<file path="config.mk">
export PLATFORM = asap7
export DESIGN_NAME = pwm_angle_capture_flat
export DESIGN_NICKNAME = d
export VERILOG_FILES = /design/src/rtl/pwm_angle_capture_pkg.sv /design/src/rtl/pwm_angle_capture_if.sv /design/src/rtl/pwm_angle_conv.sv /design/src/rtl/pwm_angle_capture.sv /design/src/flat_wrapper.sv
export SDC_FILE = /design/constraint.sdc
export NUM_CORES = 1
export LEC_CHECK = 0
export BUFFER_PORTS_ARGS = -buffer_cell BUFx2_ASAP7_75t_R
export CAP_MARGIN = 10
export CELL_PAD_IN_SITES_DETAIL_PLACEMENT = 2
export CELL_PAD_IN_SITES_GLOBAL_PLACEMENT = 2
export CORE_MARGIN = 1
export CORE_UTILIZATION = 47
export CORNER = BC
export DETAILED_ROUTE_END_ITERATION = 10
export GPL_TIMING_DRIVEN = 1
export MAX_ROUTING_LAYER = M5
export PLACE_DENSITY = 0.89
export SYNTH_ARGS = -nofsm -noshare
export SYNTH_HDL_FRONTEND = slang
export SYNTH_SLANG_ARGS = --single-unit
</file>
<file path="constraint.sdc">
# times in ps, capacitances in fF
create_clock -name clk -period 1264 [get_ports clk]
set_input_delay 0 -clock clk [delete_from_list [all_inputs] [get_ports clk]]
set_output_delay 0 -clock clk [all_outputs]
set_load 2 [all_outputs]
</file>
<file path="src/rtl/pwm_angle_capture_pkg.sv">
// Shared definitions for the servo PWM capture path: default timing constants,
// Q16.16 reference angles, FSM state encoding and the frame-flag payload.
package pwm_angle_capture_pkg;

  localparam int unsigned CNT_W = 21;
  localparam int unsigned ANG_W = 32;

  localparam int unsigned     DEF_MIN_CNT = 25000;
  localparam int unsigned     DEF_MAX_CNT = 125000;
  localparam int unsigned     DEF_PER_MIN = 900000;
  localparam int unsigned     DEF_PER_MAX = 1100000;
  localparam int unsigned     DEF_TIMEOUT = 1500000;
  localparam longint unsigned DEF_SCALE   = 64'd7730941;

  localparam logic [ANG_W-1:0] ANG_0   = 32'h0000_0000;
  localparam logic [ANG_W-1:0] ANG_90  = 32'h005A_0000;
  localparam logic [ANG_W-1:0] ANG_180 = 32'h00B4_0000;

  typedef enum logic [1:0] {
    ST_IDLE = 2'd0,
    ST_HIGH = 2'd1,
    ST_LOW  = 2'd2
  } state_e;

  typedef struct packed {
    logic range_err;
    logic period_err;
  } frame_flags_t;

  // Counter increment that sticks at all-ones instead of wrapping
  function automatic logic [CNT_W-1:0] sat_inc(input logic [CNT_W-1:0] v);
    return (&v) ? v : v + CNT_W'(1);
  endfunction

endpackage

</file>
<file path="src/rtl/pwm_angle_capture_if.sv">
// PWM input plus decoded angle/status bundle of the capture block.
interface pwm_angle_capture_if;
  import pwm_angle_capture_pkg::*;

  logic             pwm_in;
  logic [ANG_W-1:0] angle;
  logic             valid;
  logic             range_err;
  logic             period_err;
  logic             timeout;

  modport master (input pwm_in, output angle, valid, range_err, period_err, timeout);
  modport slave  (output pwm_in, input angle, valid, range_err, period_err, timeout);
endinterface

</file>
<file path="src/rtl/pwm_angle_conv.sv">
// Pulse-width delta to Q16.16 degrees: registered multiply, then round/shift
// into the held output registers. Period-error frames only update period_err.
module pwm_angle_conv
  import pwm_angle_capture_pkg::*;
#(
  parameter int unsigned     DELTA_W = 17,
  parameter longint unsigned SCALE   = DEF_SCALE
) (
  input  logic               clk,
  input  logic               rst_n,
  input  logic               i_vld,
  input  logic [DELTA_W-1:0] i_delta,
  input  frame_flags_t       i_flags,
  output logic [ANG_W-1:0]   o_angle,
  output logic               o_valid,
  output logic               o_range_err,
  output logic               o_period_err
);

  localparam int unsigned SCALE_W = $clog2(SCALE + 64'd1);
  localparam int unsigned PROD_W  = DELTA_W + SCALE_W;
  localparam logic [PROD_W-1:0] SCALE_V = PROD_W'(SCALE);
  localparam logic [PROD_W-1:0] RND     = PROD_W'(64'd1 << 15);

  logic [PROD_W-1:0] r_prod;
  logic              r_s2_vld;
  frame_flags_t      r_s2_flags;
  logic [PROD_W-1:0] w_rnd;
  logic [ANG_W-1:0]  w_angle;

  assign w_rnd   = r_prod + RND;
  assign w_angle = ANG_W'(w_rnd >> 16);

  // Stage 2: product of delta and the degrees-per-cycle scale
  always_ff @(posedge clk or negedge rst_n) begin
    if (!rst_n) begin
      r_prod     <= '0;
      r_s2_vld   <= 1'b0;
      r_s2_flags <= '0;
    end else begin
      r_s2_vld   <= i_vld;
      r_s2_flags <= i_flags;
      if (i_vld) r_prod <= PROD_W'(i_delta) * SCALE_V;
    end
  end

  // Stage 3: rounded angle and flags; angle holds across bad-period frames
  always_ff @(posedge clk or negedge rst_n) begin
    if (!rst_n) begin
      o_angle      <= '0;
      o_valid      <= 1'b0;
      o_range_err  <= 1'b0;
      o_period_err <= 1'b0;
    end else begin
      o_valid <= 1'b0;
      if (r_s2_vld) begin
        if (r_s2_flags.period_err) begin
          o_period_err <= 1'b1;
        end else begin
          o_period_err <= 1'b0;
          o_range_err  <= r_s2_flags.range_err;
          o_angle      <= w_angle;
          o_valid      <= 1'b1;
        end
      end
    end
  end

endmodule

</file>
<file path="src/rtl/pwm_angle_capture.sv">
// Servo PWM receiver: synchronises the input, measures high time and period,
// validates the frame and converts the width to a Q16.16 angle (0..180 deg).
// Optional macro PWM_CAPTURE_AVG_EN adds a 4-entry moving average on delta
// (one extra cycle of latency).
module pwm_angle_capture
  import pwm_angle_capture_pkg::*;
#(
  parameter int unsigned     MIN_CNT = DEF_MIN_CNT,
  parameter int unsigned     MAX_CNT = DEF_MAX_CNT,
  parameter int unsigned     PER_MIN = DEF_PER_MIN,
  parameter int unsigned     PER_MAX = DEF_PER_MAX,
  parameter int unsigned     TIMEOUT = DEF_TIMEOUT,
  parameter longint unsigned SCALE   = DEF_SCALE
) (
  input logic                 clk,
  input logic                 rst_n,
  pwm_angle_capture_if.master io_bus
);

  localparam int unsigned SPAN    = MAX_CNT - MIN_CNT;
  localparam int unsigned DELTA_W = $clog2(SPAN + 1);

  logic               r_meta, r_sync, r_sync_d;
  logic               w_rise, w_fall;
  state_e             r_state;
  logic [CNT_W-1:0]   r_hi_cnt, r_per_cnt, r_wd;
  logic               r_timeout;
  logic               w_to_hit, w_close;
  logic [DELTA_W-1:0] w_s1_delta, r_s1_delta;
  frame_flags_t       w_s1_flags, r_s1_flags;
  logic               r_s1_vld;
  logic               w_cv_vld;
  logic [DELTA_W-1:0] w_cv_delta;
  frame_flags_t       w_cv_flags;

  assign w_rise   = r_sync & ~r_sync_d;
  assign w_fall   = ~r_sync & r_sync_d;
  assign w_to_hit = ~w_rise & (r_wd == CNT_W'(TIMEOUT - 1));
  assign w_close  = (r_state == ST_LOW) & w_rise;

  // Two-flop synchroniser followed by the edge-detect register
  always_ff @(posedge clk or negedge rst_n) begin
    if (!rst_n) begin
      r_meta   <= 1'b0;
      r_sync   <= 1'b0;
      r_sync_d <= 1'b0;
    end else begin
      r_meta   <= io_bus.pwm_in;
      r_sync   <= r_meta;
      r_sync_d <= r_sync;
    end
  end

  // Watchdog: cycles since the last rise; saturates once the timeout fires
  always_ff @(posedge clk or negedge rst_n) begin
    if (!rst_n) begin
      r_wd      <= '0;
      r_timeout <= 1'b0;
    end else if (w_rise) begin
      r_wd      <= CNT_W'(1);
      r_timeout <= 1'b0;
    end else begin
      if (r_wd < CNT_W'(TIMEOUT)) r_wd <= r_wd + CNT_W'(1);
      if (w_to_hit) r_timeout <= 1'b1;
    end
  end

  // Frame FSM: rise opens a frame, fall ends the high phase, next rise closes it
  always_ff @(posedge clk or negedge rst_n) begin
    if (!rst_n) begin
      r_state   <= ST_IDLE;
      r_hi_cnt  <= '0;
      r_per_cnt <= '0;
    end else if (w_to_hit) begin
      r_state <= ST_IDLE;
    end else begin
      case (r_state)
        ST_IDLE: begin
          if (w_rise) begin
            r_hi_cnt  <= CNT_W'(1);
            r_per_cnt <= CNT_W'(1);
            r_state   <= ST_HIGH;
          end
        end
        ST_HIGH: begin
          r_per_cnt <= sat_inc(r_per_cnt);
          if (w_fall) r_state  <= ST_LOW;
          else        r_hi_cnt <= sat_inc(r_hi_cnt);
        end
        ST_LOW: begin
          if (w_rise) begin
            r_hi_cnt  <= CNT_W'(1);
            r_per_cnt <= CNT_W'(1);
            r_state   <= ST_HIGH;
          end else begin
            r_per_cnt <= sat_inc(r_per_cnt);
          end
        end
        default: r_state <= ST_IDLE;
      endcase
    end
  end

  // Frame check on the live counters so stage 1 captures them at the closing rise
  always_comb begin
    w_s1_delta            = '0;
    w_s1_flags            = '0;
    w_s1_flags.period_err = (r_per_cnt < CNT_W'(PER_MIN)) || (r_per_cnt > CNT_W'(PER_MAX));
    if (r_hi_cnt < CNT_W'(MIN_CNT)) begin
      w_s1_flags.range_err = 1'b1;
    end else if (r_hi_cnt > CNT_W'(MAX_CNT)) begin
      w_s1_delta           = DELTA_W'(SPAN);
      w_s1_flags.range_err = 1'b1;
    end else begin
      w_s1_delta = DELTA_W'(r_hi_cnt - CNT_W'(MIN_CNT));
    end
  end

  // Stage 1: frame registers (clamped delta and flags)
  always_ff @(posedge clk or negedge rst_n) begin
    if (!rst_n) begin
      r_s1_vld   <= 1'b0;
      r_s1_delta <= '0;
      r_s1_flags <= '0;
    end else begin
      r_s1_vld <= w_close;
      if (w_close) begin
        r_s1_delta <= w_s1_delta;
        r_s1_flags <= w_s1_flags;
      end
    end
  end

`ifdef PWM_CAPTURE_AVG_EN
  localparam int unsigned SUM_W = DELTA_W + 2;

  logic [DELTA_W-1:0] r_hist [3];
  logic [1:0]         r_fill;
  logic               r_av_vld;
  logic [DELTA_W-1:0] r_av_delta;
  frame_flags_t       r_av_flags;
  logic [SUM_W-1:0]   w_sum;
  logic [DELTA_W-1:0] w_avg;

  // Mean over the accepted deltas so far (1, 2 or 4 terms; 3 reuses the oldest pair twice)
  always_comb begin
    w_sum = SUM_W'(r_s1_delta);
    w_avg = r_s1_delta;
    case (r_fill)
      2'd1: begin
        w_sum = SUM_W'(r_s1_delta) + SUM_W'(r_hist[0]);
        w_avg = DELTA_W'(w_sum >> 1);
      end
      2'd2: begin
        w_sum = (SUM_W'(r_hist[0]) + SUM_W'(r_hist[1])) << 1;
        w_avg = DELTA_W'(w_sum >> 2);
      end
      2'd3: begin
        w_sum = SUM_W'(r_s1_delta) + SUM_W'(r_hist[0]) + SUM_W'(r_hist[1]) + SUM_W'(r_hist[2]);
        w_avg = DELTA_W'(w_sum >> 2);
      end
      default: w_avg = r_s1_delta;
    endcase
  end

  // Averaging stage: history of good-period deltas, emptied on timeout
  always_ff @(posedge clk or negedge rst_n) begin
    if (!rst_n) begin
      r_hist     <= '{default: '0};
      r_fill     <= '0;
      r_av_vld   <= 1'b0;
      r_av_delta <= '0;
      r_av_flags <= '0;
    end else begin
      r_av_vld   <= r_s1_vld;
      r_av_flags <= r_s1_flags;
      r_av_delta <= r_s1_flags.period_err ? r_s1_delta : w_avg;
      if (w_to_hit) begin
        r_fill <= '0;
      end else if (r_s1_vld && !r_s1_flags.period_err) begin
        r_hist[2] <= r_hist[1];
        r_hist[1] <= r_hist[0];
        r_hist[0] <= r_s1_delta;
        if (r_fill != 2'd3) r_fill <= r_fill + 2'd1;
      end
    end
  end

  assign w_cv_vld   = r_av_vld;
  assign w_cv_delta = r_av_delta;
  assign w_cv_flags = r_av_flags;
`else
  assign w_cv_vld   = r_s1_vld;
  assign w_cv_delta = r_s1_delta;
  assign w_cv_flags = r_s1_flags;
`endif

  pwm_angle_conv #(
    .DELTA_W (DELTA_W),
    .SCALE   (SCALE)
  ) u_conv (
    .clk          (clk),
    .rst_n        (rst_n),
    .i_vld        (w_cv_vld),
    .i_delta      (w_cv_delta),
    .i_flags      (w_cv_flags),
    .o_angle      (io_bus.angle),
    .o_valid      (io_bus.valid),
    .o_range_err  (io_bus.range_err),
    .o_period_err (io_bus.period_err)
  );

  assign io_bus.timeout = r_timeout;

endmodule
</file>
<file path="src/flat_wrapper.sv">
// flat-port wrapper written by rule: the top's interface ports become plain ports
module pwm_angle_capture_flat import pwm_angle_capture_pkg::*;
#(
  parameter int unsigned     MIN_CNT = DEF_MIN_CNT,
  parameter int unsigned     MAX_CNT = DEF_MAX_CNT,
  parameter int unsigned     PER_MIN = DEF_PER_MIN,
  parameter int unsigned     PER_MAX = DEF_PER_MAX,
  parameter int unsigned     TIMEOUT = DEF_TIMEOUT,
  parameter longint unsigned SCALE   = DEF_SCALE
)
  (clk, rst_n, io_bus_pwm_in, io_bus_angle, io_bus_valid, io_bus_range_err, io_bus_period_err, io_bus_timeout);
  pwm_angle_capture_if io_bus_i ();
  input logic clk;
  input logic rst_n;
  input wire logic [$bits(io_bus_i.pwm_in)-1:0] io_bus_pwm_in;
  output wire logic [$bits(io_bus_i.angle)-1:0] io_bus_angle;
  output wire logic [$bits(io_bus_i.valid)-1:0] io_bus_valid;
  output wire logic [$bits(io_bus_i.range_err)-1:0] io_bus_range_err;
  output wire logic [$bits(io_bus_i.period_err)-1:0] io_bus_period_err;
  output wire logic [$bits(io_bus_i.timeout)-1:0] io_bus_timeout;
  assign io_bus_i.pwm_in = io_bus_pwm_in;
  assign io_bus_angle = io_bus_i.angle;
  assign io_bus_valid = io_bus_i.valid;
  assign io_bus_range_err = io_bus_i.range_err;
  assign io_bus_period_err = io_bus_i.period_err;
  assign io_bus_timeout = io_bus_i.timeout;
  pwm_angle_capture #(.MIN_CNT(MIN_CNT), .MAX_CNT(MAX_CNT), .PER_MIN(PER_MIN), .PER_MAX(PER_MAX), .TIMEOUT(TIMEOUT), .SCALE(SCALE)) u_core (.clk(clk), .rst_n(rst_n), .io_bus(io_bus_i));
endmodule
</file>
==> results by group, run 1 <==
STA
  • Max_slew headroom: 0.350
  • Worst setup margin: about 440 ps
  • RSZ-0062 raised after global routing: false
  • Max-slew violations: 0
  • Clock skew: 5.95 ps
  • Slew @ Worst Pin: 208 ps
  • Period Utilization, post-route: 0.655
  • Fmax: 1210 MHz
  • Total negative slack: 0 ps
  • Final hold vios: 0
  • Final setup vio count: 0
  • Final min period: between 800 and 900 ps

Global routing
  • Gr usage total: 0.148
  • Most used routing layer: M3
  • Total gr overflow: 0
  • M3 usage: 0.258
  • First-pass GRT wire length: 8140 um
  • M4 GRT Util: 0.0281
  • Grt M2 use: 0.240
  • Vias in the first global route: 14849
  • Largest net degree at the start of global routing: 80

Logic synthesis
  • Synth Flop Type: DFFASRHQNx1
  • Register area share after synthesis: 0.245
  • Top post-synthesis cells by area: DFFASRHQNx1, FAx1, XNOR2x2, INVx1, XOR2x2
  • Synth warn: 1
  • Synthesized cell area: 223 um^2
  • Synth cell count leaders: INVx1, DFFASRHQNx1, XNOR2x2
  • Most common cell in the netlist: INVx1
  • #FFs+latches synth: between 100 and 150
  • Async SR Flop Fraction: 1.00
  • Post-Synthesis Cells: 1734
  • Post-synth top area share: 0.245
  • Avg Cell Area, Syn: 0.128 um^2
  • Yosys cell types: 42
  • Synth area leader: DFFASRHQNx1

Min path
  • Min-Delay Path Class: input pin to flip-flop
  • Hold_sp: io_bus_pwm_in

Floorplan
  • Total core area: roughly 470 um^2
  • Initial Util: 0.475
  • Die area: 565 um^2
  • Die width: 23.8 um
  • Row count: 80
  • Top-level I/O count: 39
  • Die Ht: 23.8 um

Final layout
  • Filler cell count: roughly 3100
  • # diodes: 0
  • Share of cells above drive strength 1: 0.334
  • Area Growth Syn to Fin: 7.53%
  • Nets@finish: 1997

Placed design
  • Post-DP HPWL: 4050 um
  • PortBufs: 30
  • Placer Congestion: 0.687
  • Place WS: 445 ps

Worst setup path
  • Flop-to-flop setup slack: 436 ps
  • Data arrival, critical path: between 800 and 900 ps
  • WS Path Type: flip-flop to flip-flop
  • Setup crit end kind: flip-flop
  • CP required: about 1300 ps
  • Crit path max fanout: 19
  • Crit start category: flip-flop
  • Reg2reg start: u_core.r_s1_delta[13]
  • Worst Setup SP: u_core.r_s1_delta[13]

Clock tree
  • H-tree depth: 4
  • TritonCTS clock tree: done
  • Num CTS Buffers: 17
  • Worst skew pair latency: 63 ps
  • Clock sink total: 144
  • CTS max path bufs: 2
  • CTS Root Cell: BUFx8
  • CTS clk-pin slew, worst paths: 11 ps

Routing
  • DRC viols: 0
  • DRT Wirelength: a little over 5000 um
  • Routed Antenna Nets: 0
  • Vias post-DR: 15137
  • Routed vias/inst: approximately 7.4
  • Initial drt markers: 308
  • WL/cell: 2.53 um
  • DR pass1 iterations: 4

Flow run
  • Max Cap Viol: 0

Status
  • Outcome: complete, no violations

Power and ir drop
  • Pwr dens: 3250 mW/mm^2
  • Worst vdd ir: 2890 uV
  • Static Leak: about 0.15 uW
[final timing paths]
check                                           end  cells after the start
setup / recovery           u_core.u_conv.r_prod[36]                     23
hold / removal                        u_core.r_meta                      7
setup reg to reg           u_core.u_conv.r_prod[36]                     23
hold reg to reg                       u_core.r_sync                      1
max in group asynchronous        u_core.r_hi_cnt[1]                      8
min in group asynchronous        u_core.r_hi_cnt[0]                      7
[metal layers]
layer	routed length [um]	vias up	part of all wire
M1	-	5459	-
M2	1830	9032	0.36
M3	2870	585	0.56
M4	333	61	0.065
M5	110	0	0.021
M6	0	0	0
M7	0	-	0
[metrics by stage]
stage                     power, uW  instances  instance area [um^2]  utilization  hold slack (ps)
after floorplan                 502       1884                   229            -            -16.9
after global placement          543       1990                   230        0.491             1.11
after detailed placement        549       1990                   230        0.491             1.33
after CTS                       784       2035                   239        0.511             3.05
after global routing            808       2035                   239        0.511             8.30
final                           779       2035                   239        0.511             9.08
[state kept, by name, summed over array words and instances (netlist names), 2 cells and up]
signal,cells
u_core.r_per_cnt,21
u_core.r_s1_delta,17
u_core.u_conv.r_prod,25
u_core.u_conv.r_s2_flags,2
u_core.r_wd,21
u_core.r_state,2
u_core.r_hi_cnt,21
u_core.r_s1_flags,2
u_core.u_conv.o_angle,24
[worst max-delay path: stages (launching register included)]
cell         delay, ps
DFFASRHQNx1         93
FAx1               115
INVx1               36
FAx1               105
AND2x2              33
AO21x1              16
AO32x1              22
INVx1                9
OAI21x1             11
FAx1                34
INVx1               16
FAx1                42
INVx1               12
FAx1                61
XOR2x2              36
NAND2x1             19
OA21x2              25
OA21x2              17
OA21x2              16
OAI21x1              8
MAJx2               20
AO21x1              15
XOR2x2              24
OA21x2              14
[report_power, final]
group | switching [uW] | internal (uW)
clock network | 92.4 | 139
registers | 44.9 | 178
logic | 163 | 162
[final cells by class]
cell class / instances / area (um^2) / area share
Multi-Input combinational cell: 1222 / 149 / 0.624
Sequential cell: 144 / 54.6 / 0.228
Inverter: 278 / 12.2 / 0.0508
Tie cell: 152 / 6.65 / 0.0278
Clock buffer: 19 / 5.72 / 0.0239
Tap cell: 160 / 4.67 / 0.0195
Timing Repair Buffer: 47 / 3.60 / 0.0150
Clock inverter: 13 / 2.64 / 0.0110
[logic make-up (layout without fill, tap and decap cells)]
kind of cell | count (synthesis) | count (layout) | share of synthesized area
flip-flops | 144 | 144 | 0.245
buffers and inverters | 366 | 357 | 0.0834
AO/OA/AOI/OAI | 345 | 345 | 0.172
adder cells (fa/ha/maj) | 181 | 181 | 0.150
XOR/XNOR | 210 | 210 | 0.151
AND/OR/NAND/NOR | 486 | 486 | 0.198
other | 2 | 152 | 0.000393
[placed cells by master (no fill, tap or decap), types with 30 or more instances in the layout]
| cell | synthesis | routed |
|---|---|---|
| OAI21x1 | 48 | 48 |
| NOR2x1 | 45 | 45 |
| OR2x2 | 72 | 72 |
| FAx1 | 132 | 132 |
| XNOR2x2 | 135 | 135 |
| OR4x1 | 30 | 30 |
| AND2x2 | 81 | 81 |
| NAND2x1 | 93 | 93 |
| XOR2x2 | 75 | 75 |
| BUFx2 | 88 | 41 |
| TIEHIx1 | 1 | 144 |
| AO21x1 | 95 | 95 |
| MAJx2 | 49 | 49 |
| INVx1 | 278 | 278 |
| DFFASRHQNx1 | 144 | 144 |
| AND3x1 | 72 | 72 |
| OA21x2 | 92 | 92 |
| OR3x1 | 60 | 60 |
[timing repair]
item / CTS / global route
endpoints found under the hold margin: 81 / 0
endpoints found under the setup margin: 0 / 0
hold buffers: 13 / 0
setup buffers: 0 / 0
(Power assumes the default switching activity.)
==> inputs of run 2 (changes only) <==
CORE_UTILIZATION = 43   (was 47)
PLACE_DENSITY = 0.83   (was 0.89)
clock period = 851 ps   (was 1264 ps; I/O delays follow)
==> run 2 against run 1 <==
Compared with the run above:
- core utilization shrank 3.9 points
- sequential power grew 46%
- clock skew is essentially flat
- worst hold slack lost 9.3 ps
- the flow now finishes with violations (negative hold slack, max-slew violations)
- routed wire length shrank 0.74%
- die area grew 8.5%
==> results by group, run 2 (synthesis gave the netlist of run 1 again) <==
Routing
  • DRT Wirelength: 5110 um
  • Routed M2 length: 1830 um
  • M4 Wirelength: 238 um
  • Routed Antenna Nets: 0
  • Initial drt markers: 351
  • DR pass1 iterations: 4
  • Vias post-DR: between 10000 and 15000
  • Max Used Layer: M5
  • M3 WL post-DR: 2980 um
  • WL/cell: 2.49 um
  • DRC viols: 0
  • Routed vias/inst: 7.24

STA
  • Total negative slack: 0 ps
  • RSZ-0062 raised after global routing: false
  • Period Utilization, post-route: 0.921
  • Slew @ Worst Pin: 344 ps
  • Final hold vios: 1
  • Final min period: 784 ps
  • Max_slew headroom: -0.0764
  • Fmax: 1280 MHz
  • Max-slew violations: 38
  • Final setup vio count: 0
  • Clock skew: around 5.9 ps
  • Hold slack: -0.209 ps

Clock tree
  • TritonCTS clock tree: done
  • H-tree depth: 4
  • CTS Root Cell: BUFx8
  • Clock sink total: about 140
  • Worst skew pair latency: around 62 ps
  • CTS clk-pin slew, worst paths: roughly 11 ps
  • CTS resizes: 0
  • Num CTS Buffers: 17
  • CTS max path bufs: 2

Final layout
  • Core Util, Final: 0.472
  • Filler cell count: 3257
  • Most common cell after layout, fill and taps aside: INVx1
  • Top reg by flops: u_core.u_conv.r_prod
  • Top Registers: u_core.u_conv.r_prod: 25 flops, u_core.u_conv.o_angle: 24 flops
  • Max reg flops: 25
  • Area Growth Syn to Fin: 7.67%
  • Share of cells above drive strength 1: 0.338
  • # diodes: 0
  • Most frequent cells in the layout: INVx1, DFFASRHQNx1, TIEHIx1, XNOR2x2, FAx1
  • Nets@finish: between 2000 and 2500

Global routing
  • Gr usage total: 0.135
  • Total gr overflow: 0
  • Vias in the first global route: approximately 15000
  • First-pass GRT wire length: 8030 um
  • Largest net degree at the start of global routing: 90

Worst setup path
  • Crit-path cells: INVx1 -> FAx1 -> FAx1 -> XNOR2x2 -> FAx1 -> INVx1 -> FAx1 -> INVx1 -> FAx1 -> XNOR2x2 -> NOR3x1 -> AND5x1 -> INVx1 -> AOI211x1 -> OR5x1 -> AOI221x1 -> OR4x1 -> AOI21x1 -> OA31x2
  • Most frequent CP cell: FAx1
  • Reg2reg start: u_core.r_s1_delta[8]
  • Setup crit end kind: flip-flop
  • R2r endpoint: u_core.u_conv.r_prod[27]
  • CP required: 895 ps
  • Flop-to-flop setup slack: 67 ps
  • Crit start category: flip-flop
  • CP max stage delay: roughly 120 ps
  • Crit path max fanout: 12
  • Worst reg-to-reg path cell count: 19
  • Data arrival, critical path: 828 ps
  • Slowest cell on crit path: FAx1
  • WS Path Type: flip-flop to flip-flop

Min path
  • Min-Delay Path Class: input pin to async pin

Floorplan
  • Total core area: 508 um^2
  • Die width: 24.8 um
  • Die area: 613 um^2
  • Top-level I/O count: 39
  • Initial Util: 0.438
  • Row count: 83
  • Die Ht: between 20 and 25 um

Status
  • Failing checks: negative hold slack, max-slew violations
  • Outcome: finished, violations left

Power and ir drop
  • Worst vdd ir: 2100 uV
  • Static Leak: 0.155 uW
  • Pwr dens: 4790 mW/mm^2
  • Final Power: 1150 uW

Flow run
  • Max Cap Viol: 0

Placed design
  • Post-DP HPWL: between 4000 and 5000 um
  • Placer Congestion: 0.693
  • PortBufs: 30
## run 2: cell types whose count changed in the layout (fill, tap and decap cells not counted)
cell / before / now
BUFx12: 1 / 2
BUFx3: 5 / 18
BUFx6f: 0 / 1
BUFx8: 3 / 1
CKINVDCx5p33: 4 / 0
INVx3: 1 / 3
INVx5: 4 / 5
## run 2: critical path, delay by kind of cell (launching register included)
family | cells | cell delay [ps]
AO/OA/AOI/OAI | 4 | 74
XOR/XNOR | 2 | 73
adder cells (fa/ha/maj) | 5 | 361
buffers and inverters | 4 | 69
flip-flops | 1 | 76
AND/OR/NAND/NOR | 4 | 109
## run 2: metrics by stage
stage / setup WS, ps / hold slack, ps / instances / instance area [um^2]
2_1_floorplan: 170 / -16.9 / 1884 / 229
3_3_place_gp: 88.1 / 1.17 / 2010 / 232
3_5_place_dp: 68.7 / 1.76 / 2010 / 232
4_1_cts: 66.2 / 0.627 / 2053 / 240
5_1_grt: 38.7 / 2.08 / 2053 / 240
6_report: 67.3 / -0.209 / 2053 / 240
## run 2: report_power, final
group | leakage, uW | switching [uW] | total [uW] | internal (uW)
combinational | 0.133 | 247 | 486 | 238
clock | 0.00679 | 132 | 339 | 207
sequential | 0.0152 | 60.9 | 325 | 264
total | 0.155 | 440 | 1150 | 710
## run 2: routing by layer
metal | global-route usage | vias to the layer above
M4 | 0.0180 | 45
M1 | - | 5484
M2 | 0.215 | 8889
M6 | - | 0
M5 | 0.0160 | 0
M3 | 0.246 | 452
M7 | - | -
## run 2: worst max path at each step
stage                               start                  endpoint  slack, ps
floorplan           u_core.r_s1_delta[12]  u_core.u_conv.r_prod[36]        170
global placement     u_core.r_s1_delta[8]  u_core.u_conv.r_prod[27]         88
detailed placement   u_core.r_s1_delta[8]  u_core.u_conv.r_prod[27]         69
CTS                  u_core.r_s1_delta[8]  u_core.u_conv.r_prod[27]         66
global route         u_core.r_s1_delta[8]  u_core.u_conv.r_prod[27]         39
finish               u_core.r_s1_delta[8]  u_core.u_conv.r_prod[27]         67
## run 2: repair_timing
item	4_1_cts	5_1_grt
setup buffers	0	0
hold endpoints to repair	56	0
hold buffers	11	0
## run 2: cell type report
| class | instances | area (um^2) | share of cell area |
|---|---|---|---|
| multi-input combinational | 1222 | 149 | 0.623 |
| sequential | 144 | 54.6 | 0.228 |
| inverter | 278 | 12.2 | 0.0507 |
| tie | 152 | 6.65 | 0.0277 |
| clock buffer | 20 | 5.85 | 0.0244 |
| tap | 166 | 4.84 | 0.0202 |
| timing repair buffer | 59 | 4.64 | 0.0193 |
| clock inverter | 12 | 1.60 | 0.00669 |
